Note: the PDK is modified. The flow below ran on IHP SG13G2 with a modified .lib file, in which the cells' delays, pin capacitances and power were randomly rescaled. The results are therefore not those of the original IHP SG13G2. The other PDK files (.lef, .gds, wire RC) are unchanged.

--- config.mk ---
export PLATFORM = ihp-sg13g2
export DESIGN_NAME = rx_decim_core
export DESIGN_NICKNAME = d
export VERILOG_FILES = /design/src/rtl/rx_decim_core.sv
export SDC_FILE = /design/constraint.sdc
export NUM_CORES = 1
export LEC_CHECK = 0
export ABC_CLOCK_PERIOD_IN_PS = 13400
export BUFFER_PORTS_ARGS = -buffer_cell sg13g2_buf_2
export CAP_MARGIN = 10
export CORE_ASPECT_RATIO = 1.1
export CORE_UTILIZATION = 55
export DETAILED_ROUTE_END_ITERATION = 7
export LIB_FILES = /design/modified/sg13g2_stdcell_typ_1p20V_25C.lib
export PLACE_DENSITY = 0.87
export REMOVE_ABC_BUFFERS = 1
export SLEW_MARGIN = 10
export SYNTH_ARGS = -nofsm -noshare
export SYNTH_HDL_FRONTEND = slang
export SYNTH_SLANG_ARGS = --single-unit
--- constraint.sdc ---
create_clock -name clock -period 13.4 [get_ports clock]
set_input_delay 1.34 -clock clock [delete_from_list [all_inputs] [get_ports clock]]
set_output_delay 1.34 -clock clock [all_outputs]
set_load 0.01 [all_outputs]
--- src/rtl/rx_decim_core.sv ---
// Receive decimator: 8-lane sum, accumulate-and-dump over L beats, scale/saturate, FWFT FIFO to AXI-Stream.
// Latency: 4 clock edges from the last beat of a window to tvalid; backpressure via tready, full FIFO drops results and sets overflow.
// Backpressure: upstream is never stalled; a full FIFO with no pop drops the result and sets overflow.

module rx_decim_fifo #(
    parameter int W     = 16,
    parameter int DEPTH = 16,
    parameter int LW    = $clog2(DEPTH) + 1
) (
    input  logic          clk_i,
    input  logic          rst_ni,
    input  logic          wr_vld_i,
    input  logic [W-1:0]  wr_dat_i,
    output logic          wr_rdy_o,
    output logic          rd_vld_o,
    output logic [W-1:0]  rd_dat_o,
    input  logic          rd_rdy_i,
    output logic [LW-1:0] level_o
);
    localparam int AW = $clog2(DEPTH);

    logic [W-1:0]  mem_q [DEPTH];
    logic [AW-1:0] wptr_q, wptr_d, rptr_q, rptr_d;
    logic [LW-1:0] count_q, count_d;
    logic          full, wr_en, rd_en;

    always_comb begin
        full     = (count_q == LW'(DEPTH));
        rd_vld_o = (count_q != '0);
        rd_dat_o = rd_vld_o ? mem_q[rptr_q] : '0;
        rd_en    = rd_vld_o && rd_rdy_i;
        // A pop in the same cycle frees the slot, so a full FIFO still accepts.
        wr_rdy_o = !full || rd_en;
        wr_en    = wr_vld_i && wr_rdy_o;
        wptr_d   = wr_en ? wptr_q + AW'(1) : wptr_q;
        rptr_d   = rd_en ? rptr_q + AW'(1) : rptr_q;
        count_d  = count_q;
        if (wr_en && !rd_en)
            count_d = count_q + LW'(1);
        else if (!wr_en && rd_en)
            count_d = count_q - LW'(1);
        level_o  = count_q;
    end

    always_ff @(posedge clk_i or negedge rst_ni) begin
        if (!rst_ni) begin
            wptr_q  <= '0;
            rptr_q  <= '0;
            count_q <= '0;
        end else begin
            wptr_q  <= wptr_d;
            rptr_q  <= rptr_d;
            count_q <= count_d;
        end
    end

    always_ff @(posedge clk_i) begin
        if (wr_en)
            mem_q[wptr_q] <= wr_dat_i;
    end
endmodule

module rx_decim_core #(
    parameter int NUMBER_OF_LINE = 8,
    parameter int FIFO_DEPTH     = 16
) (
    input  logic                          clock,
    input  logic                          resetn,
    input  logic                          enable,
    input  logic [16*NUMBER_OF_LINE-1:0]  adc_data,
    input  logic                          adc_valid,
    input  logic [7:0]                    decim_len,
    input  logic [4:0]                    out_shift,
    input  logic                          clear_status,
    output logic [15:0]                   m_axis_tdata,
    output logic                          m_axis_tvalid,
    input  logic                          m_axis_tready,
    output logic                          overflow,
    output logic [15:0]                   peak_abs,
    output logic [$clog2(FIFO_DEPTH):0]   fifo_level
);
    localparam int SUMW = 14 + $clog2(NUMBER_OF_LINE);
    localparam int ACCW = SUMW + 8;
    localparam logic signed [ACCW-1:0] SAT_MAX = 32767;
    localparam logic signed [ACCW-1:0] SAT_MIN = -32768;

    logic signed [13:0]      s1_samp_q [NUMBER_OF_LINE];
    logic signed [13:0]      s1_samp_d [NUMBER_OF_LINE];
    logic                    s1_vld_q, s1_vld_d;
    logic [NUMBER_OF_LINE-1:0] lsb_unused;

    logic [SUMW-1:0]         s2_sum_q, s2_sum_d;
    logic                    s2_vld_q, s2_vld_d;

    logic [8:0]              cnt_q, cnt_d, lw_q, lw_d, eff_len;
    logic [4:0]              shw_q, shw_d, eff_sh, sh_clamped;
    logic signed [ACCW-1:0]  acc_q, acc_d, acc_sum, sum_ext;
    logic signed [ACCW-1:0]  dump_q, dump_d, shifted;
    logic [4:0]              dump_sh_q, dump_sh_d;
    logic                    dump_vld_q, dump_vld_d;
    logic                    first_beat, close;

    logic [15:0]             result, res_abs, peak_q, peak_d;
    logic                    ovf_q, ovf_d, wr_rdy, wr_acc, wr_drop;

    // S1/S2: lane extraction and adder tree
    always_comb begin
        s1_vld_d = adc_valid && enable;
        s2_vld_d = s1_vld_q && enable;
        s2_sum_d = '0;
        for (int i = 0; i < NUMBER_OF_LINE; i++) begin
            s1_samp_d[i]  = adc_data[16*i+2 +: 14];
            lsb_unused[i] = ^adc_data[16*i +: 2];
            s2_sum_d      = s2_sum_d + {{(SUMW-14){s1_samp_q[i][13]}}, s1_samp_q[i]};
        end
    end

    // S3: window bookkeeping; a new window samples config on its first beat
    always_comb begin
        sh_clamped = (out_shift > 5'd24) ? 5'd24 : out_shift;
        first_beat = (cnt_q == '0);
        eff_len    = first_beat ? ({1'b0, decim_len} + 9'd1) : lw_q;
        eff_sh     = first_beat ? sh_clamped : shw_q;
        sum_ext    = {{(ACCW-SUMW){s2_sum_q[SUMW-1]}}, s2_sum_q};
        acc_sum    = first_beat ? sum_ext : acc_q + sum_ext;
        close      = s2_vld_q && ((cnt_q + 9'd1) == eff_len);

        cnt_d      = cnt_q;
        acc_d      = acc_q;
        lw_d       = lw_q;
        shw_d      = shw_q;
        dump_d     = dump_q;
        dump_sh_d  = dump_sh_q;
        dump_vld_d = 1'b0;
        if (!enable) begin
            cnt_d = '0;
            acc_d = '0;
        end else if (s2_vld_q) begin
            acc_d = acc_sum;
            lw_d  = eff_len;
            shw_d = eff_sh;
            if (close) begin
                cnt_d      = '0;
                dump_d     = acc_sum;
                dump_sh_d  = eff_sh;
                dump_vld_d = 1'b1;
            end else begin
                cnt_d = cnt_q + 9'd1;
            end
        end
    end

    // S4: scale, saturate, and status tracking on the FIFO write
    always_comb begin
        shifted = dump_q >>> dump_sh_q;
        if (shifted > SAT_MAX)
            result = 16'h7FFF;
        else if (shifted < SAT_MIN)
            result = 16'h8000;
        else
            result = shifted[15:0];
        res_abs = result[15] ? (16'd0 - result) : result;

        wr_acc  = dump_vld_q && wr_rdy;
        wr_drop = dump_vld_q && !wr_rdy;
        ovf_d   = wr_drop ? 1'b1 : (clear_status ? 1'b0 : ovf_q);
        if (clear_status)
            peak_d = wr_acc ? res_abs : 16'd0;
        else if (wr_acc && (res_abs > peak_q))
            peak_d = res_abs;
        else
            peak_d = peak_q;
    end

    always_ff @(posedge clock or negedge resetn) begin
        if (!resetn) begin
            for (int i = 0; i < NUMBER_OF_LINE; i++)
                s1_samp_q[i] <= '0;
            s1_vld_q   <= 1'b0;
            s2_sum_q   <= '0;
            s2_vld_q   <= 1'b0;
            cnt_q      <= '0;
            lw_q       <= '0;
            shw_q      <= '0;
            acc_q      <= '0;
            dump_q     <= '0;
            dump_sh_q  <= '0;
            dump_vld_q <= 1'b0;
            ovf_q      <= 1'b0;
            peak_q     <= '0;
        end else begin
            for (int i = 0; i < NUMBER_OF_LINE; i++)
                s1_samp_q[i] <= s1_samp_d[i];
            s1_vld_q   <= s1_vld_d;
            s2_sum_q   <= s2_sum_d;
            s2_vld_q   <= s2_vld_d;
            cnt_q      <= cnt_d;
            lw_q       <= lw_d;
            shw_q      <= shw_d;
            acc_q      <= acc_d;
            dump_q     <= dump_d;
            dump_sh_q  <= dump_sh_d;
            dump_vld_q <= dump_vld_d;
            ovf_q      <= ovf_d;
            peak_q     <= peak_d;
        end
    end

    rx_decim_fifo #(
        .W     (16),
        .DEPTH (FIFO_DEPTH)
    ) u_fifo (
        .clk_i    (clock),
        .rst_ni   (resetn),
        .wr_vld_i (dump_vld_q),
        .wr_dat_i (result),
        .wr_rdy_o (wr_rdy),
        .rd_vld_o (m_axis_tvalid),
        .rd_dat_o (m_axis_tdata),
        .rd_rdy_i (m_axis_tready),
        .level_o  (fifo_level)
    );

    assign overflow = ovf_q;
    assign peak_abs = peak_q;
endmodule

--- ihp-sg13g2_excerpts/config.mk ---
# Some lines of ihp-sg13g2/config.mk
# The design's config.mk overrides what is set with ?=.
export DONT_USE_CELLS += \
sg13g2_lgcp_1 \
sg13g2_sighold \
sg13g2_slgcp_1 \
sg13g2_dfrbp_2
export MIN_ROUTING_LAYER    ?= Metal2
export MAX_ROUTING_LAYER    ?= Metal5
--- ihp-sg13g2_excerpts/tech.lef ---
# Some lines of ihp-sg13g2/lef/sg13g2_tech.lef
LAYER Metal2
  TYPE ROUTING ;
  DIRECTION VERTICAL ;
  PITCH 0.48 ;
  WIDTH 0.20 ;
END Metal2
LAYER Metal3
  TYPE ROUTING ;
  DIRECTION HORIZONTAL ;
  PITCH 0.42 ;
  WIDTH 0.20 ;
END Metal3
LAYER Metal4
  TYPE ROUTING ;
  DIRECTION VERTICAL ;
  PITCH 0.48 ;
  WIDTH 0.20 ;
END Metal4
LAYER Metal5
  TYPE ROUTING ;
  DIRECTION HORIZONTAL ;
  PITCH 0.42 ;
  WIDTH 0.20 ;
END Metal5
# Some lines of ihp-sg13g2/lef/sg13g2_stdcell.lef
SITE CoreSite
  CLASS CORE ;
  SIZE 0.48 BY 3.78 ;
END CoreSite
--- ihp-sg13g2_excerpts/setRC.tcl ---
# Some lines of ihp-sg13g2/setRC.tcl
# kohm/um and pF/um, for estimates until the routed wires are extracted.
set_layer_rc -layer Metal2 -resistance 2.53519E-03 -capacitance 1.69121E-04
set_layer_rc -layer Metal3 -resistance 1.54329E-03 -capacitance 1.82832E-04
set_layer_rc -layer Metal4 -resistance 6.31424E-04 -capacitance 1.66454E-04
set_layer_rc -layer Metal5 -resistance 6.84051E-04 -capacitance 8.57431E-05
set_wire_rc -signal -resistance 2.07259E-03 -capacitance 1.73072E-04
set_wire_rc -clock -resistance 2.48603E-03 -capacitance 1.44812E-04
--- ihp-sg13g2_excerpts/modified/cells.lib ---
/* Modified .lib (not the original IHP SG13G2 values) */
/* An excerpt, not the whole library; the values are the modified ones that the flow read. It holds,
   for a selection of cell families, the type with the most instances after synthesis (run 1). Some
   cells of the worst setup path after layout (run 1) are included. Delay tables are given for some
   arcs of that path, cut to the rows and columns near its slews and loads. Where several tables fit
   an arc's edges, the slowest sets its delay; tables that set no delay on this path are left out.
   Further tables are examples, with their first few index points only. Other cells, attributes and
   tables are omitted. */
/* /design/modified/sg13g2_stdcell_typ_1p20V_25C.lib (modified) */
library (sg13g2_stdcell_typ_1p20V_25C) {
  delay_model : table_lookup;
  capacitive_load_unit (1,pf);
  leakage_power_unit : "1pW";
  time_unit : "1ns";
  voltage_unit : "1V";
  input_threshold_pct_fall : 50;
  input_threshold_pct_rise : 50;
  nom_voltage : 1.2;
  output_threshold_pct_fall : 50;
  output_threshold_pct_rise : 50;
  slew_lower_threshold_pct_fall : 20;
  slew_lower_threshold_pct_rise : 20;
  slew_upper_threshold_pct_fall : 80;
  slew_upper_threshold_pct_rise : 80;
  power_lut_template (POWER_7x7ds1) {
    variable_1 : input_transition_time;
    variable_2 : total_output_net_capacitance;
  }
  lu_table_template (TIMING_DELAY_7x7ds1) {
    variable_1 : input_net_transition;
    variable_2 : total_output_net_capacitance;
  }
  power_lut_template (passive_POWER_7x1ds1) {
    variable_1 : input_transition_time;
  }
  cell (sg13g2_a21o_1) {
    area : 12.7008;
    pin (X) {
      direction : "output";
      function : "((A1*A2)+B1)";
      timing () {
        related_pin : "A2";
        timing_sense : positive_unate;
        timing_type : combinational;
        when : "!B1";
        cell_rise (TIMING_DELAY_7x7ds1) {
          index_1 ("0.3294, 0.6408");
          index_2 ("0.001, 0.0234");
          values ( \
            "0.345026, 0.487993", \
            "0.447905, 0.600799" \
          );
        }
      }
    }
    pin (A1) {
      direction : "input";
      capacitance : 0.00184795;
    }
    pin (A2) {
      direction : "input";
      capacitance : 0.00190899;
    }
    pin (B1) {
      direction : "input";
      capacitance : 0.00178951;
    }
  }
  cell (sg13g2_a21oi_1) {
    area : 9.072;
    cell_leakage_power : 74.41;
    pin (Y) {
      direction : "output";
      function : "!((A1*A2)+B1)";
    }
    pin (A1) {
      direction : "input";
      capacitance : 0.00204947;
    }
    pin (A2) {
      direction : "input";
      capacitance : 0.00207365;
    }
    pin (B1) {
      direction : "input";
      capacitance : 0.00195724;
    }
  }
  cell (sg13g2_and2_1) {
    area : 9.072;
    cell_leakage_power : 82.566;
    pin (X) {
      direction : "output";
      function : "(A*B)";
    }
    pin (A) {
      direction : "input";
      capacitance : 0.00251713;
    }
    pin (B) {
      direction : "input";
      capacitance : 0.00251076;
    }
  }
  cell (sg13g2_and3_1) {
    area : 12.7008;
    pin (X) {
      direction : "output";
      function : "(A*B*C)";
      timing () {
        related_pin : "A";
        timing_sense : positive_unate;
        timing_type : combinational;
        cell_rise (TIMING_DELAY_7x7ds1) {
          index_1 ("0.6408, 1.263");
          index_2 ("0.001, 0.0234");
          values ( \
            "0.345837, 0.479621", \
            "0.44426, 0.599518" \
          );
        }
      }
    }
    pin (A) {
      direction : "input";
      capacitance : 0.00251036;
    }
    pin (B) {
      direction : "input";
      capacitance : 0.00248927;
    }
    pin (C) {
      direction : "input";
      capacitance : 0.00249726;
    }
  }
  cell (sg13g2_buf_1) {
    area : 7.2576;
    cell_leakage_power : 105.904;
    pin (X) {
      direction : "output";
      function : "A";
      timing () {
        related_pin : "A";
        timing_sense : positive_unate;
        timing_type : combinational;
        cell_rise (TIMING_DELAY_7x7ds1) {
          index_1 ("0.174, 0.3294");
          index_2 ("0.0234, 0.039, 0.0648");
          values ( \
            "0.237383, 0.297937, 0.397928", \
            "0.281759, 0.342199, 0.441738" \
          );
        }
      }
    }
    pin (A) {
      direction : "input";
      capacitance : 0.00167491;
    }
  }
  cell (sg13g2_dfrbpq_1) {
    area : 48.9888;
    cell_leakage_power : 352.256;
    pin (Q) {
      direction : "output";
      function : "IQ";
      timing () {
        related_pin : "CLK";
        timing_sense : non_unate;
        timing_type : rising_edge;
        cell_rise (TIMING_DELAY_7x7ds1) {
          index_1 ("0.0186, 0.0966, 0.174");
          index_2 ("0.0234, 0.039");
          values ( \
            "0.401016, 0.479418", \
            "0.470061, 0.548673", \
            "0.516302, 0.594895" \
          );
        }
      }
    }
    pin (CLK) {
      direction : "input";
      capacitance : 0.00185569;
      internal_power () {
        rise_power (passive_POWER_7x1ds1) {
          index_1 ("0.0186, 0.0966, 0.174");
          values ( \
            "0.0102735, 0.00991427, 0.00993882" \
          );
        }
      }
    }
    pin (D) {
      direction : "input";
      capacitance : 0.000951145;
    }
    pin (RESET_B) {
      direction : "input";
      capacitance : 0.00340806;
    }
    ff (IQ,IQN) {
      clear : "RESET_B'";
      clocked_on : "CLK";
      next_state : "D";
    }
  }
  cell (sg13g2_inv_1) {
    area : 5.4432;
    cell_leakage_power : 43.4722;
    pin (Y) {
      direction : "output";
      function : "!(A)";
      timing () {
        related_pin : "A";
        timing_sense : negative_unate;
        timing_type : combinational;
        cell_rise (TIMING_DELAY_7x7ds1) {
          index_1 ("0.0186, 0.0966, 0.174");
          index_2 ("0.001, 0.0234");
          values ( \
            "0.0277623, 0.114611", \
            "0.0537751, 0.171962", \
            "0.0667701, 0.217391" \
          );
        }
      }
    }
    pin (A) {
      direction : "input";
      capacitance : 0.00289612;
    }
  }
  cell (sg13g2_mux4_1) {
    area : 38.1024;
    cell_leakage_power : 390.579;
    pin (X) {
      direction : "output";
      function : "(A0*(!S0*!S1))+(A1*(S0*!S1))+(A2*(!S0*S1))+(A3*(S0*S1))";
      timing () {
        related_pin : "S1";
        timing_sense : negative_unate;
        timing_type : combinational;
        when : "(A0 * !A2 * !S0)";
        cell_fall (TIMING_DELAY_7x7ds1) {
          index_1 ("0.174, 0.3294, 0.6408");
          index_2 ("0.001, 0.0234, 0.039");
          values ( \
            "0.233768, 0.345926, 0.401957", \
            "0.276695, 0.388565, 0.44428", \
            "0.337564, 0.44921, 0.505353" \
          );
        }
      }
      internal_power () {
        related_pin : "S1";
        rise_power (POWER_7x7ds1) {
          index_1 ("0.0186, 0.0966, 0.174");
          index_2 ("0.001, 0.0234, 0.039");
          values ( \
            "0.00713901, 0.00742624, 0.00747012", \
            "0.00742068, 0.00776858, 0.00779143", \
            "0.00768175, 0.00794488, 0.008014" \
          );
        }
      }
    }
    pin (A0) {
      direction : "input";
      capacitance : 0.00225374;
    }
    pin (A1) {
      direction : "input";
      capacitance : 0.00223539;
    }
    pin (A2) {
      direction : "input";
      capacitance : 0.00225265;
    }
    pin (A3) {
      direction : "input";
      capacitance : 0.00230268;
    }
    pin (S0) {
      direction : "input";
      capacitance : 0.00668151;
    }
    pin (S1) {
      direction : "input";
      capacitance : 0.00406462;
    }
  }
  cell (sg13g2_nand2_1) {
    area : 7.2576;
    cell_leakage_power : 86.9328;
    pin (Y) {
      direction : "output";
      function : "!(A*B)";
    }
    pin (A) {
      direction : "input";
      capacitance : 0.00193357;
    }
    pin (B) {
      direction : "input";
      capacitance : 0.00199534;
    }
  }
  cell (sg13g2_nand4_1) {
    area : 10.8864;
    pin (Y) {
      direction : "output";
      function : "!(A*B*C*D)";
      timing () {
        related_pin : "B";
        timing_sense : negative_unate;
        timing_type : combinational;
        cell_fall (TIMING_DELAY_7x7ds1) {
          index_1 ("0.174, 0.3294");
          index_2 ("0.001, 0.0234");
          values ( \
            "0.187168, 0.504784", \
            "0.230312, 0.594261" \
          );
        }
      }
    }
    pin (A) {
      direction : "input";
      capacitance : 0.00192359;
    }
    pin (B) {
      direction : "input";
      capacitance : 0.00201693;
    }
    pin (C) {
      direction : "input";
      capacitance : 0.00202948;
    }
    pin (D) {
      direction : "input";
      capacitance : 0.00200956;
    }
  }
  cell (sg13g2_nor2_1) {
    area : 7.2576;
    cell_leakage_power : 65.5096;
    pin (Y) {
      direction : "output";
      function : "!(A+B)";
    }
    pin (A) {
      direction : "input";
      capacitance : 0.00270621;
    }
    pin (B) {
      direction : "input";
      capacitance : 0.00259796;
    }
  }
  cell (sg13g2_nor4_1) {
    area : 10.8864;
    pin (Y) {
      direction : "output";
      function : "!(A+B+C+D)";
      timing () {
        related_pin : "A";
        timing_sense : negative_unate;
        timing_type : combinational;
        cell_rise (TIMING_DELAY_7x7ds1) {
          index_1 ("0.0966, 0.174, 0.3294");
          index_2 ("0.001, 0.0234");
          values ( \
            "0.155277, 0.44954", \
            "0.173813, 0.47078", \
            "0.199122, 0.508374" \
          );
        }
      }
    }
    pin (A) {
      direction : "input";
      capacitance : 0.00265821;
    }
    pin (B) {
      direction : "input";
      capacitance : 0.00267267;
    }
    pin (C) {
      direction : "input";
      capacitance : 0.00264537;
    }
    pin (D) {
      direction : "input";
      capacitance : 0.00252101;
    }
  }
  cell (sg13g2_o21ai_1) {
    area : 9.072;
    cell_leakage_power : 64.5864;
    pin (Y) {
      direction : "output";
      function : "!((A1+A2)*B1)";
      timing () {
        related_pin : "A1";
        timing_sense : negative_unate;
        timing_type : combinational;
        cell_fall (TIMING_DELAY_7x7ds1) {
          index_1 ("0.174, 0.3294");
          index_2 ("0.001, 0.0234");
          values ( \
            "0.100672, 0.231054", \
            "0.124846, 0.285095" \
          );
        }
      }
    }
    pin (A1) {
      direction : "input";
      capacitance : 0.00343898;
    }
    pin (A2) {
      direction : "input";
      capacitance : 0.00340741;
    }
    pin (B1) {
      direction : "input";
      capacitance : 0.00327382;
    }
  }
  cell (sg13g2_or2_1) {
    area : 9.072;
    cell_leakage_power : 75.8307;
    pin (X) {
      direction : "output";
      function : "(A+B)";
      timing () {
        related_pin : "A";
        timing_sense : positive_unate;
        timing_type : combinational;
        cell_rise (TIMING_DELAY_7x7ds1) {
          index_1 ("0.0186, 0.0966, 0.174");
          index_2 ("0.001, 0.0234, 0.039");
          values ( \
            "0.076095, 0.16516, 0.223795", \
            "0.126266, 0.216038, 0.274744", \
            "0.158621, 0.249566, 0.308217" \
          );
        }
      }
    }
    pin (A) {
      direction : "input";
      capacitance : 0.00175281;
    }
    pin (B) {
      direction : "input";
      capacitance : 0.00163096;
    }
  }
  cell (sg13g2_tiehi) {
    area : 7.2576;
    cell_leakage_power : 32.517;
    pin (L_HI) {
      direction : "output";
      function : "1";
    }
  }
  cell (sg13g2_xnor2_1) {
    area : 14.5152;
    cell_leakage_power : 149.971;
    pin (Y) {
      direction : "output";
      function : "!(A^B)";
      timing () {
        related_pin : "A";
        timing_sense : non_unate;
        timing_type : combinational;
        cell_rise (TIMING_DELAY_7x7ds1) {
          index_1 ("0.0186, 0.0966");
          index_2 ("0.001, 0.0234");
          values ( \
            "0.0930173, 0.31877", \
            "0.140114, 0.373777" \
          );
        }
      }
      internal_power () {
        related_pin : "B";
        rise_power (POWER_7x7ds1) {
          index_1 ("0.0186, 0.0966, 0.174");
          index_2 ("0.001, 0.0234, 0.039");
          values ( \
            "0.00747738, 0.0074463, 0.00727666", \
            "0.00716042, 0.00730861, 0.0072726", \
            "0.00716567, 0.00732172, 0.00727003" \
          );
        }
      }
    }
    pin (A) {
      direction : "input";
      capacitance : 0.00449743;
    }
    pin (B) {
      direction : "input";
      capacitance : 0.00407065;
    }
  }
}
Results with the modified .lib:
The excerpt's cells in the synthesized netlist (run 1)
Cells by type: dfrbpq_1 (number 496, total area 24298.4 µm²); buf_1 (number 385, total area 2794.2 µm²); nor2_1 (number 384, total area 2786.9 µm²); a21oi_1 (number 322, total area 2921.2 µm²); nand2_1 (number 291, total area 2112.0 µm²); o21ai_1 (number 266, total area 2413.2 µm²); xnor2_1 (number 208, total area 3019.2 µm²); mux4_1 (number 104, total area 3962.6 µm²); inv_1 (number 83, total area 451.8 µm²); a21o_1 (number 78, total area 990.7 µm²); and2_1 (number 45, total area 408.2 µm²); or2_1 (number 39, total area 353.8 µm²); nand4_1 (number 18, total area 196.0 µm²); nor4_1 (number 18, total area 196.0 µm²); and3_1 (number 17, total area 215.9 µm²); tiehi (number 1, total area 7.3 µm²); types not in the excerpt (18) (number 513, total area 6392.1 µm²); total (number 3268, total area 53519.4 µm²).

Cell delays on the worst setup path of the routed design (run 1)
With extracted wires. A load is pins plus wire; the timer also models wire resistance, so a delay can differ from the table's value at that load.

Path kind: register to register. Clock arrival at the launching flip-flop: 0.4286 ns.

Arcs: dfrbpq_1 (pins CLK to Q, edge in and out rise to rise, input wire delay 0.0000 ns, input slew 0.0302 ns, fanout 4, load capacitance 0.0248 pF, cell delay 0.4182 ns, output arrival 0.8468 ns); buf_1 (pins A to X, edge in and out rise to rise, input wire delay 0.0000 ns, input slew 0.1927 ns, fanout 8, load capacitance 0.0368 pF, cell delay 0.2945 ns, output arrival 1.1414 ns); buf_1 (pins A to X, edge in and out rise to rise, input wire delay 0.0005 ns, input slew 0.2167 ns, fanout 8, load capacitance 0.0395 pF, cell delay 0.3118 ns, output arrival 1.4537 ns); mux4_1 (pins S1 to X, edge in and out rise to fall, input wire delay 0.0005 ns, input slew 0.2318 ns, fanout 6, load capacitance 0.0287 pF, cell delay 0.3804 ns, output arrival 1.8347 ns); nor4_1 (pins B to Y, edge in and out fall to rise, input wire delay 0.0002 ns, input slew 0.1683 ns, fanout 1, load capacitance 0.0049 pF, cell delay 0.2182 ns, output arrival 2.0531 ns); o21ai_1 (pins A1 to Y, edge in and out rise to fall, input wire delay 0.0000 ns, input slew 0.1741 ns, fanout 1, load capacitance 0.0060 pF, cell delay 0.1299 ns, output arrival 2.1831 ns); a221oi_1 (pins A2 to Y, edge in and out fall to rise, input wire delay 0.0001 ns, input slew 0.0780 ns, fanout 4, load capacitance 0.0153 pF, cell delay 0.5201 ns, output arrival 2.7033 ns); a21o_1 (pins A2 to X, edge in and out rise to rise, input wire delay 0.0002 ns, input slew 0.4852 ns, fanout 2, load capacitance 0.0067 pF, cell delay 0.4342 ns, output arrival 3.1377 ns); a21oi_1 (pins A1 to Y, edge in and out rise to fall, input wire delay 0.0001 ns, input slew 0.0961 ns, fanout 3, load capacitance 0.0098 pF, cell delay 0.2141 ns, output arrival 3.3519 ns); a21oi_1 (pins B1 to Y, edge in and out fall to rise, input wire delay 0.0001 ns, input slew 0.1621 ns, fanout 8, load capacitance 0.0389 pF, cell delay 0.6412 ns, output arrival 3.9932 ns); and3_1 (pins A to X, edge in and out rise to rise, input wire delay 0.0005 ns, input slew 0.6592 ns, fanout 7, load capacitance 0.0226 pF, cell delay 0.4781 ns, output arrival 4.4717 ns); nand4_1 (pins B to Y, edge in and out rise to fall, input wire delay 0.0002 ns, input slew 0.1784 ns, fanout 3, load capacitance 0.0138 pF, cell delay 0.3708 ns, output arrival 4.8428 ns); mux2_1 (pins S to X, edge in and out fall to fall, input wire delay 0.0002 ns, input slew 0.3765 ns, fanout 1, load capacitance 0.0038 pF, cell delay 0.3010 ns, output arrival 5.1440 ns); a221oi_1 (pins A2 to Y, edge in and out fall to rise, input wire delay 0.0000 ns, input slew 0.0583 ns, fanout 1, load capacitance 0.0024 pF, cell delay 0.2834 ns, output arrival 5.4275 ns); a21oi_1 (pins B1 to Y, edge in and out rise to fall, input wire delay 0.0000 ns, input slew 0.2212 ns, fanout 2, load capacitance 0.0085 pF, cell delay 0.1873 ns, output arrival 5.6148 ns); nor4_1 (pins A to Y, edge in and out fall to rise, input wire delay 0.0001 ns, input slew 0.1823 ns, fanout 1, load capacitance 0.0056 pF, cell delay 0.2356 ns, output arrival 5.8505 ns); nand4_1 (pins A to Y, edge in and out rise to fall, input wire delay 0.0000 ns, input slew 0.1716 ns, fanout 2, load capacitance 0.0073 pF, cell delay 0.2559 ns, output arrival 6.1064 ns); nor4_1 (pins A to Y, edge in and out fall to rise, input wire delay 0.0001 ns, input slew 0.2222 ns, fanout 2, load capacitance 0.0058 pF, cell delay 0.2458 ns, output arrival 6.3522 ns); a21oi_1 (pins B1 to Y, edge in and out rise to fall, input wire delay 0.0000 ns, input slew 0.1843 ns, fanout 1, load capacitance 0.0025 pF, cell delay 0.1226 ns, output arrival 6.4749 ns); nand2b_1 (pins B to Y, edge in and out fall to rise, input wire delay 0.0000 ns, input slew 0.1337 ns, fanout 8, load capacitance 0.0362 pF, cell delay 0.3059 ns, output arrival 6.7808 ns); buf_1 (pins A to X, edge in and out rise to rise, input wire delay 0.0003 ns, input slew 0.2719 ns, fanout 8, load capacitance 0.0436 pF, cell delay 0.3431 ns, output arrival 7.1242 ns); mux2_1 (pins S to X, edge in and out rise to fall, input wire delay 0.0003 ns, input slew 0.2545 ns, fanout 1, load capacitance 0.0053 pF, cell delay 0.3170 ns, output arrival 7.4415 ns).

Arrival time: 7.4416 ns. Required time: 13.5993 ns. Slack: 6.1577 ns.

Results with the modified .lib:
==> results.yml, run 1 <==
outcome:
  status: "complete, but fails checks"
  failed_checks: "max-fanout violations"
sta:
  rsz0062_at_grt: "no"
  setup_tns_ns: 0
  tightest_slew_ns: 0.864
  setup_viol: 0
  maxSlewHeadroom_pct: 65.6
  fmaxAchievable_mhz: 138
  drv_slew: 0
  drv_fanout: 1
  fin_crit_sh_pct: 54.0
  skew_ns: 0.0115
  period_minus_slack_ns: 7.24
  hold_violations: 0
clock_network:
  cts_setup_buffers: 0
  cts.clk_slew.worst_paths_ns: 0.03
  cts_tree: "done"
  cts_num_sinks: 496
  cts_hold_buf: 0
  cts_buffers: 80
  cts.path.max_buffers: 3
  cts_resized: 0
  htree_levels: 4
  clkLatencyLatePin_ns: 0.44
  root_buffer: "buf_16"
global_routing:
  grt_max_degree: 17
  grt_overflow: 0
  grt_pass1_vias: 22957
  track_usage_pct: 10.3
  grt_pass1_wl_microns: 153000
  antenna_found_initial: 0
critical_path:
  crit_path_end_kind: "flop"
  critical_path_required_ns: 13.60
  cp.arrival_ns: 7.44
  setup.worst_path.class: "reg -> reg"
  path_max_fanout: 8
  start_kind: "flop"
logic_synthesis:
  ys_seq_area_share_pct: 45.4
  syn_area_sq_um: 53500
  synth_area_leaders: "dfrbpq_1, mux4_1, xnor2_1, a21oi_1, buf_1"
  yosysMostFrequentCell: "dfrbpq_1"
  synthCells: 3268
  synth_cell_type_count: 34
  ys_warn_count: 1
  yosys.area.top_type: "dfrbpq_1"
  yosys.area.top_type_share_pct: 45.4
  ys_seq_elements: 496
  ys.flop_type: "dfrbpq_1"
  avgSynthCellArea_sq_um: 16.4
  synth_common_cells: "dfrbpq_1, buf_1, nor2_1, a21oi_1, nand2_1"
floorplanning:
  die_area_sq_um: 120000
  pin_count: 186
  fp.dieH_microns: 362
  core_sq_um: 96600
  rows: 86
  die_x_microns: 332
  taps: 0
  start_util_pct: 55.4
cells_and_area:
  area_delta_synth_final_pct: 10.4
  fill_cells: 4596
  final_cells: 3597
  finalNetCount: 3743
  antennaDiodeCount: 0
  final_layout_size_suffix_gt1_share_pct: 7.20
  utilization_pct: 61.2
route:
  vias_per_cell: 6.52
  wl_microns: 96300
  drt-pass1-iter-count: 5
  drtAntennaViolNets: 0
  routed-wl-metal4_microns: 4020
  vias: 23460
  metal2_length_microns: 52900
  metal3_wirelength_microns: 39300
  drtIter0Drc: 1585
  wl_per_cell_microns: 26.8
  drc: 0
placement:
  gp_congestion: 0.520
  place_inst: 3514
  port_buffers: 169
  place_hpwl_microns: 70400
pwr:
  power_frac_seq_pct: 52.1
  p_leak_nw: 1700
  pwr_density_cell_nw_per_um2: 65.1
  peakVddDrop_mv: 1.44
  switchingPower_w: 0.000834
  p_int_w: 0.00301
  switching_share_pct: 21.7
  combPwrFrac_pct: 23.8
  clock_power_share_pct: 24.1
worst_hold_path:
  hold_path.class: "reg -> reg"
run:
  maxCapViolCount: 0
==> power groups by stage <==
stage	combinational (W)	sequential, W	clock, W
after global routing	0.00100	0.00201	0.000993
after floorplan	0.000807	0.00206	0
after global placement	0.000879	0.00202	0
after CTS	0.000906	0.00200	0.000936
after detailed placement	0.000897	0.00202	0
final	0.000915	0.00200	0.000927
==> stage by stage <==
step,worst slack [ns],total power (W),instance area (sq um),hold slack [ns]
4_1_cts,6.33,0.00384,59100,0.473
5_1_grt,5.85,0.00400,59100,0.491
3_3_place_gp,6.47,0.00290,55400,0.449
3_5_place_dp,6.36,0.00292,55400,0.457
2_1_floorplan,6.08,0.00287,52000,0.445
6_report,6.16,0.00385,59100,0.470
==> layout make-up <==
type                            instances  area [sq um]  area share [%]
Timing Repair Buffer                  422          3370            5.70
Clock buffer                           81          3670            6.22
Tie cell                              256          1860            3.15
Multi-Input combinational cell       2257         25400            43.0
Inverter                               83           452           0.765
Sequential cell                       496         24300            41.1
Clock inverter                          2          16.3          0.0276
==> registers in the layout (all words and copies together) (netlist names) <==
signal	flops
dump_sh_q	5
u_fifo.mem_q	256
dump_vld_q	1
overflow	1
dump_q	25
s2_sum_q	17
s1_samp_q	112
s2_vld_q	1
u_fifo.wptr_q	4
s1_vld_q	1
acc_q	25
lw_q	9
shw_q	5
peak_abs	16
cnt_q	9
u_fifo.rptr_q	4
u_fifo.level_o	5
==> layout by cell type, fill, tap and decap left out, drive strengths merged, types with 18 or more instances in the layout <==
cell type,netlist,layout
a21o,78,78
a21oi,328,328
a221oi,44,44
a22oi,48,48
and2,45,45
buf,431,503
dfrbpq,496,496
inv,83,85
mux2,89,89
mux4,104,104
nand2,292,292
nand2b,36,36
nand3,76,76
nand4,18,18
nor2,384,384
nor2b,46,46
nor3,38,38
nor4,19,19
o21ai,266,266
or2,39,39
tiehi,1,256
xnor2,208,208
xor2,47,47
==> cells by family (layout without fill, tap and decap cells) <==
family                    after synthesis  after routing  share of synthesized area [%]
DFF                                   496            496                           45.4
other                                   1            256                         0.0136
AOI/OAI and AO/OA                     764            764                           14.1
buffers and inverters                 514            588                           7.13
muxes                                 193            193                           10.4
and+or+nand+nor                      1045           1045                           16.0
xor gates and xnor gates              255            255                           6.92
==> worst paths after layout <==
kind	slack, ns	from	endpoint	depth (start not counted)
min in group asynchronous	1.29	resetn	s1_samp_q[54]	1
min reg2reg	0.47	s1_vld_q	s2_vld_q	1
max reg2reg	6.16	dump_sh_q[1]	peak_abs[5]	21
min	0.47	s1_vld_q	s2_vld_q	1
max in group asynchronous	9.87	resetn	cnt_q[4]	8
max	6.16	dump_sh_q[1]	peak_abs[5]	21
==> metal layers <==
| layer | global-route usage [%] | vias up | share of wire, % |
|---|---|---|---|
| Metal1 | - | 11951 | - |
| Metal2 | 27.4 | 10797 | 55 |
| Metal3 | 15.0 | 700 | 41 |
| Metal4 | 0.0916 | 12 | 4.2 |
| Metal5 | 0 | - | 0.081 |
==> worst max-delay path, stage by stage, from the launching register on <==
cell and delay, ns:
dfrbpq_1 0.42, buf_1 0.29, buf_1 0.31, mux4_1 0.38, nor4_1 0.22, o21ai_1 0.13, a221oi_1 0.52, a21o_1 0.43
a21oi_1 0.21, a21oi_1 0.64, and3_1 0.48, nand4_1 0.37, mux2_1 0.30, a221oi_1 0.28, a21oi_1 0.19, nor4_1 0.24
nand4_1 0.26, nor4_1 0.25, a21oi_1 0.12, nand2b_1 0.31, buf_1 0.34, mux2_1 0.32
No activity file was read; power rests on OpenSTA's default activity.
==> run 2: changes to the inputs <==
--- a/config.mk
+++ b/config.mk
@@ -5,14 +5,14 @@
 export SDC_FILE = /design/constraint.sdc
 export NUM_CORES = 1
 export LEC_CHECK = 0
-export ABC_CLOCK_PERIOD_IN_PS = 13400
+export ABC_CLOCK_PERIOD_IN_PS = 6050
 export BUFFER_PORTS_ARGS = -buffer_cell sg13g2_buf_2
 export CAP_MARGIN = 10
 export CORE_ASPECT_RATIO = 1.1
 export CORE_UTILIZATION = 55
 export DETAILED_ROUTE_END_ITERATION = 7
 export LIB_FILES = /design/modified/sg13g2_stdcell_typ_1p20V_25C.lib
-export PLACE_DENSITY = 0.87
+export PLACE_DENSITY = 0.9
 export REMOVE_ABC_BUFFERS = 1
 export SLEW_MARGIN = 10
 export SYNTH_ARGS = -nofsm -noshare
==> constraint.sdc (replaced) <==
create_clock -name clock -period 6.05 [get_ports clock]
set_input_delay 0.605 -clock clock [delete_from_list [all_inputs] [get_ports clock]]
set_output_delay 0.605 -clock clock [all_outputs]
set_load 0.01 [all_outputs]
Results with the modified .lib:
==> run 2 against run 1 <==
Effect of this change: the flow finishes with violations (max-fanout violations, negative setup slack); maximum frequency rose by 14%; critical path depth rose by 2; global-route usage rose by 0.75 points; critical path type unchanged; critical endpoint is now peak_abs[10]; largest cell class unchanged.
==> results.yml, run 2 (synthesis gave the netlist of run 1 again) <==
outcome:
  status: "complete, but fails checks"
  failed_checks: "max-fanout violations, negative setup slack"
worst_hold_path:
  hold_depth: 1
  whs_endpoint: "s1_samp_q[74]"
  hold_path.class: "in -> reg"
  worstHoldStart: "adc_data[38]"
sta:
  setup_tns_ns: -4.38
  fin_hold_ws_ns: 0.303
  fin_crit_sh_pct: 105
  hold_violations: 0
  setup_viol: 15
  fmaxAchievable_mhz: 157
  layout_setup_ws_ns: -0.330
  skew_ns: 0.0190
  rsz0062_at_grt: "yes"
  period_minus_slack_ns: 6.38
  drv_fanout: 1
  maxSlewHeadroom_pct: 69.3
  drv_slew: 0
  tightest_slew_ns: 0.769
placement:
  gp_congestion: 0.528
  place_hpwl_microns: 73400
  place_area_sq_um: 55600
  place_inst: 3541
  preCtsSetupSlack_ns: -0.288
  port_buffers: 169
route:
  drtIter0Drc: 2015
  vias_per_cell: 6.78
  wl_microns: 106000
  wl_per_cell_microns: 28.9
  vias: 24945
  drtAntennaViolNets: 0
  drt-pass1-iter-count: 5
  drc: 0
critical_path:
  critPathTopFamily: "compound AO/OA/AOI/OAI gates"
  max_stage_delay_ns: 0.47
  r2r-start: "dump_sh_q[0]"
  crit_chain: "mux4_1 > buf_1 > mux2_1 > o21ai_1 > a21oi_1 > nand3_1 > buf_2 > nand2_1 > a21o_1 > a221oi_1 > buf_2 > buf_1 > nand3_1 > xnor2_1 > a221oi_1 > a21oi_2 > nor4_2 > nand4_1 > nor4_2 > a21oi_2 > nand2b_2 > buf_8 > mux2_1"
  reg2reg_slack_ns: -0.33
  start_kind: "flop"
  reg2reg_depth: 23
  cp.arrival_ns: 6.58
  rr_endpoint: "peak_abs[10]"
  path_max_fanout: 8
  setup.worst_path.class: "reg -> reg"
  crit_path_end_kind: "flop"
  critical_path_required_ns: 6.25
  cp_slowest_cell: "dfrbpq_2"
  cp.buffers_inverters: 5
cells_and_area:
  largest-register: "u_fifo.mem_q"
  final_common_cell: "dfrbpq_1"
  final_layout_size_suffix_gt1_share_pct: 8.35
  largest_reg_flops: 256
  final_cells: 3678
  antennaDiodeCount: 0
  final_cell_mix: "dfrbpq_1, nor2_1, a21oi_1, buf_1, nand2_1"
  finalNetCount: 3824
  largest_registers: "u_fifo.mem_q: 256 flops, s1_samp_q: 112 flops"
  final_area_sq_um: 59900
  area_delta_synth_final_pct: 11.9
clock_network:
  cts_num_sinks: 496
  clkLatencyLatePin_ns: 0.45
  cts.clk_slew.worst_paths_ns: 0.03
  cts_buffers: 80
  cts_hold_buf: 0
  cts_tree: "done"
  htree_levels: 4
  cts.path.max_buffers: 3
  root_buffer: "buf_16"
pwr:
  pwr_density_cell_nw_per_um2: 144
  peakVddDrop_mv: 2.19
  p_leak_nw: 1700
floorplanning:
  core_sq_um: 96600
  fp.dieH_microns: 362
  die_area_sq_um: 120000
  die_x_microns: 332
  rows: 86
  start_util_pct: 55.4
  taps: 0
  pin_count: 186
global_routing:
  grt_pass1_wl_microns: 162000
  grt_overflow: 0
  antenna_found_initial: 0
  grt_max_degree: 17
  grt_pass1_vias: 23528
  track_usage_pct: 11.1
run:
  maxCapViolCount: 0
## run 2: worst max path at each step
stage                        startpoint      endpoint  slack (ns)  depth (start not counted)
after floorplan            dump_sh_q[0]   peak_abs[0]       -1.27                         17
after global placement     dump_sh_q[0]  peak_abs[14]       -0.02                         22
after detailed placement   dump_sh_q[0]   peak_abs[0]       -0.29                         22
after CTS                 s1_samp_q[60]  s2_sum_q[14]        0.03                         18
after global routing       dump_sh_q[0]   peak_abs[0]       -0.55                         21
final                      dump_sh_q[0]  peak_abs[10]       -0.33                         23
## run 2: layout make-up
class | count | area [sq um]
Clock inverter | 2 | 16.3
Multi-Input combinational cell | 2257 | 25500
Tie cell | 256 | 1860
Fill cell | 4383 | 36700
Clock buffer | 81 | 3670
Inverter | 83 | 452
Timing Repair Buffer | 503 | 4100
Sequential cell | 496 | 24300
## run 2: per-stage QoR
stage,utilization (%),power (W)
detailed placement,57.5,0.00649
global placement,57.5,0.00643
finish,62.0,0.00863
CTS,61.4,0.00856
floorplan,-,0.00635
global route,62.0,0.00895
## run 2: layer usage
metal / vias up / routed length [microns] / global-route usage [%]
Metal5: - / 196 / 0
Metal4: 30 / 8770 / 1.22
Metal3: 1296 / 41000 / 15.2
Metal2: 11508 / 56400 / 29.5
Metal1: 12111 / - / -
## run 2: report_power, final
part	internal, W	switching, W
Combinational	0.00111	0.00100
Sequential	0.00432	0.000114
Clock	0.00126	0.000812
Total	0.00670	0.00193
## run 2: worst register-to-register path, stage by stage (launching register included)
cell and delay, ns:
dfrbpq_2 0.47, mux4_1 0.47, buf_1 0.19, mux2_1 0.21, o21ai_1 0.23, a21oi_1 0.20, nand3_1 0.14, buf_2 0.17
nand2_1 0.14, a21o_1 0.30, a221oi_1 0.31, buf_2 0.21, buf_1 0.17, nand3_1 0.17, xnor2_1 0.26, a221oi_1 0.43
a21oi_2 0.24, nor4_2 0.30, nand4_1 0.44, nor4_2 0.28, a21oi_2 0.17, nand2b_2 0.19, buf_8 0.18, mux2_1 0.26
## run 2: timing repair
action,CTS,global route
pin swaps,7,41
setup buffers,5,49
gates resized for setup,10,33
endpoints found under the setup margin,19,37
==> run 3: changes to the inputs <==
--- a/config.mk
+++ b/config.mk
@@ -13,7 +13,6 @@
 export DETAILED_ROUTE_END_ITERATION = 7
 export LIB_FILES = /design/modified/sg13g2_stdcell_typ_1p20V_25C.lib
 export PLACE_DENSITY = 0.9
-export REMOVE_ABC_BUFFERS = 1
 export SLEW_MARGIN = 10
 export SYNTH_ARGS = -nofsm -noshare
 export SYNTH_HDL_FRONTEND = slang
Results with the modified .lib:
==> run 3 against run 2 <==
Effect of this change: the flow finishes with violations (max-fanout violations); sequential share of layout area is 0.065 points higher; non-clock buffer count is 1 lower; sequential power hardly changed; clock power hardly changed; clock-buffer cell count stayed put; power is 0.69% lower; register-to-register slack better by 0.60 ns; critical path depth is 1 higher; maximum frequency is 10% higher; first-iteration DRC count is 6.6% lower; critical path type unchanged; highest routed layer unchanged.
==> results.yml, run 3 (synthesis gave the netlist of run 1 again) <==
placement:
  port_buffers: 169
  place_hpwl_microns: 71600
  gp_congestion: 0.559
  place_area_sq_um: 55600
  place_inst: 3544
floorplanning:
  taps: 0
  rows: 86
  die_area_sq_um: 120000
  die_x_microns: 332
  start_util_pct: 55.4
  fp.dieH_microns: 362
  pin_count: 186
  core_sq_um: 96600
route:
  vias_per_cell: 6.64
  wl_per_cell_microns: 27.7
  drt-pass1-iter-count: 5
  vias: 24410
  metal2_length_microns: 55100
  drc: 0
  wl_microns: 102000
  metal3_wirelength_microns: 40300
  drtAntennaViolNets: 0
  routed-wl-metal4_microns: 6410
  drtIter0Drc: 1883
sta:
  maxSlewHeadroom_pct: 72.4
  drv_slew: 0
  fmaxAchievable_mhz: 173
  period_minus_slack_ns: 5.78
  skew_ns: 0.0223
  setup_viol: 0
  tightest_slew_ns: 0.693
  drv_fanout: 1
  fin_crit_sh_pct: 95.6
  hold_violations: 0
  setup_tns_ns: 0
pwr:
  p_leak_nw: 1700
  finalPower_w: 0.00857
  peakVddDrop_mv: 2.67
  pwr_density_cell_nw_per_um2: 143
critical_path:
  cp.buffers_inverters: 6
  cp_slowest_cell: "a21o_1"
  start_kind: "flop"
  path_max_fanout: 5
  reg2reg_slack_ns: 0.27
  crit_path_end_kind: "flop"
  setup.worst_path.class: "reg -> reg"
  max_stage_delay_ns: 0.39
  critical_path_required_ns: 6.24
  critPathTopFamily: "compound AO/OA/AOI/OAI gates"
  crit_chain: "xnor2_1 > xnor2_1 > buf_2 > buf_1 > buf_1 > buf_1 > a21oi_1 > o21ai_1 > a21oi_1 > xnor2_1 > xor2_1 > a22oi_1 > nand3_1 > buf_2 > nand3_1 > a22oi_1 > a21o_1 > a221oi_1 > or4_1 > a221oi_1 > buf_1 > a21oi_2 > o21ai_1 > xnor2_1"
  cp.arrival_ns: 5.97
run:
  maxCapViolCount: 0
cells_and_area:
  utilization_pct: 61.9
  multi_input_area_sq_um: 25400
  antennaDiodeCount: 0
  fill_cells: 4457
  final_layout_size_suffix_gt1_share_pct: 7.86
  largest_reg_flops: 256
  final_cell_mix: "dfrbpq_1, nor2_1, a21oi_1, buf_1, nand2_1"
  final_common_cell: "dfrbpq_1"
  largest_registers: "u_fifo.mem_q: 256 flops, s1_samp_q: 112 flops"
  finalNetCount: 3823
  regArea_sq_um: 24300
  final_area_sq_um: 59800
  largest-register: "u_fifo.mem_q"
  final_cells: 3677
  area_delta_synth_final_pct: 11.7
clock_network:
  cts_buffers: 80
  cts.clk_slew.worst_paths_ns: 0.04
  cts_num_sinks: 496
  cts_hold_buf: 0
  htree_levels: 4
  clkLatencyLatePin_ns: 0.45
  cts_tree: "done"
  root_buffer: "buf_16"
  cts.path.max_buffers: 3
global_routing:
  grt_max_degree: 17
  grt_pass1_wl_microns: 157000
  grt_pass1_vias: 23470
  grt_overflow: 0
  track_usage_pct: 10.7
  antenna_found_initial: 0
outcome:
  status: "complete, but fails checks"
  failed_checks: "max-fanout violations"
worst_hold_path:
  hold_path.class: "in -> reg"
## run 3: cell count changes in the layout (fill, tap and decap cells not counted), sizes merged
cell	delta
buf	-1
## run 3: through the flow
step / worst slack [ns] / hold WS (ns)
6_report: 0.266 / 0.301
2_1_floorplan: 0.803 / 0.446
3_5_place_dp: 0.0170 / 0.468
5_1_grt: -0.148 / 0.213
4_1_cts: 0.0508 / 0.233
3_3_place_gp: 0.141 / 0.460
## run 3: where the power goes
part	internal (W)	switching (W)	total, W
sequential	0.00432	0.000109	0.00443
clock	0.00126	0.000796	0.00206
combinational	0.00111	0.000968	0.00207
## run 3: final cells by class
| class | instances | share of cell area, % |
|---|---|---|
| clock buffer | 81 | 6.14 |
| multi-input combinational | 2257 | 42.6 |
| tie | 256 | 3.11 |
| sequential | 496 | 40.6 |
| clock inverter | 2 | 0.0273 |
| timing repair buffer | 502 | 6.77 |
| inverter | 83 | 0.756 |
## run 3: final timing paths
kind                                     from             to  depth (start not counted)
worst min register to register       s1_vld_q       s2_vld_q                          1
worst max-delay path            s1_samp_q[16]   s2_sum_q[14]                         24
worst min-delay path             adc_data[46]  s1_samp_q[82]                          1
worst max register to register  s1_samp_q[16]   s2_sum_q[14]                         24
max in group asynchronous              resetn       cnt_q[1]                          7
min in group asynchronous              resetn  s1_samp_q[75]                          1
## run 3: worst register-to-register path: stages (launching register included)
cell and delay (ns):
dfrbpq_1 0.36, xnor2_1 0.23, xnor2_1 0.20, buf_2 0.18, buf_1 0.12, buf_1 0.09
buf_1 0.09, a21oi_1 0.20, o21ai_1 0.13, a21oi_1 0.26, xnor2_1 0.30, xor2_1 0.29
a22oi_1 0.28, nand3_1 0.14, buf_2 0.17, nand3_1 0.20, a22oi_1 0.26, a21o_1 0.39
a221oi_1 0.29, or4_1 0.37, a221oi_1 0.30, buf_1 0.20, a21oi_2 0.13, o21ai_1 0.16
xnor2_1 0.20
## run 3: what timing repair did
item,4_1_cts,5_1_grt
endpoints found under the setup margin,15,38
hold endpoints to repair,0,0
gates resized for setup,5,24
pin swaps,1,28
setup buffers,1,49
## run 3: routing by layer
metal / part of all wire, % / GRT usage (%)
Metal5: 0.041 / 0
Metal4: 6.3 / 0.461
Metal3: 40 / 15.0
Metal2: 54 / 28.6
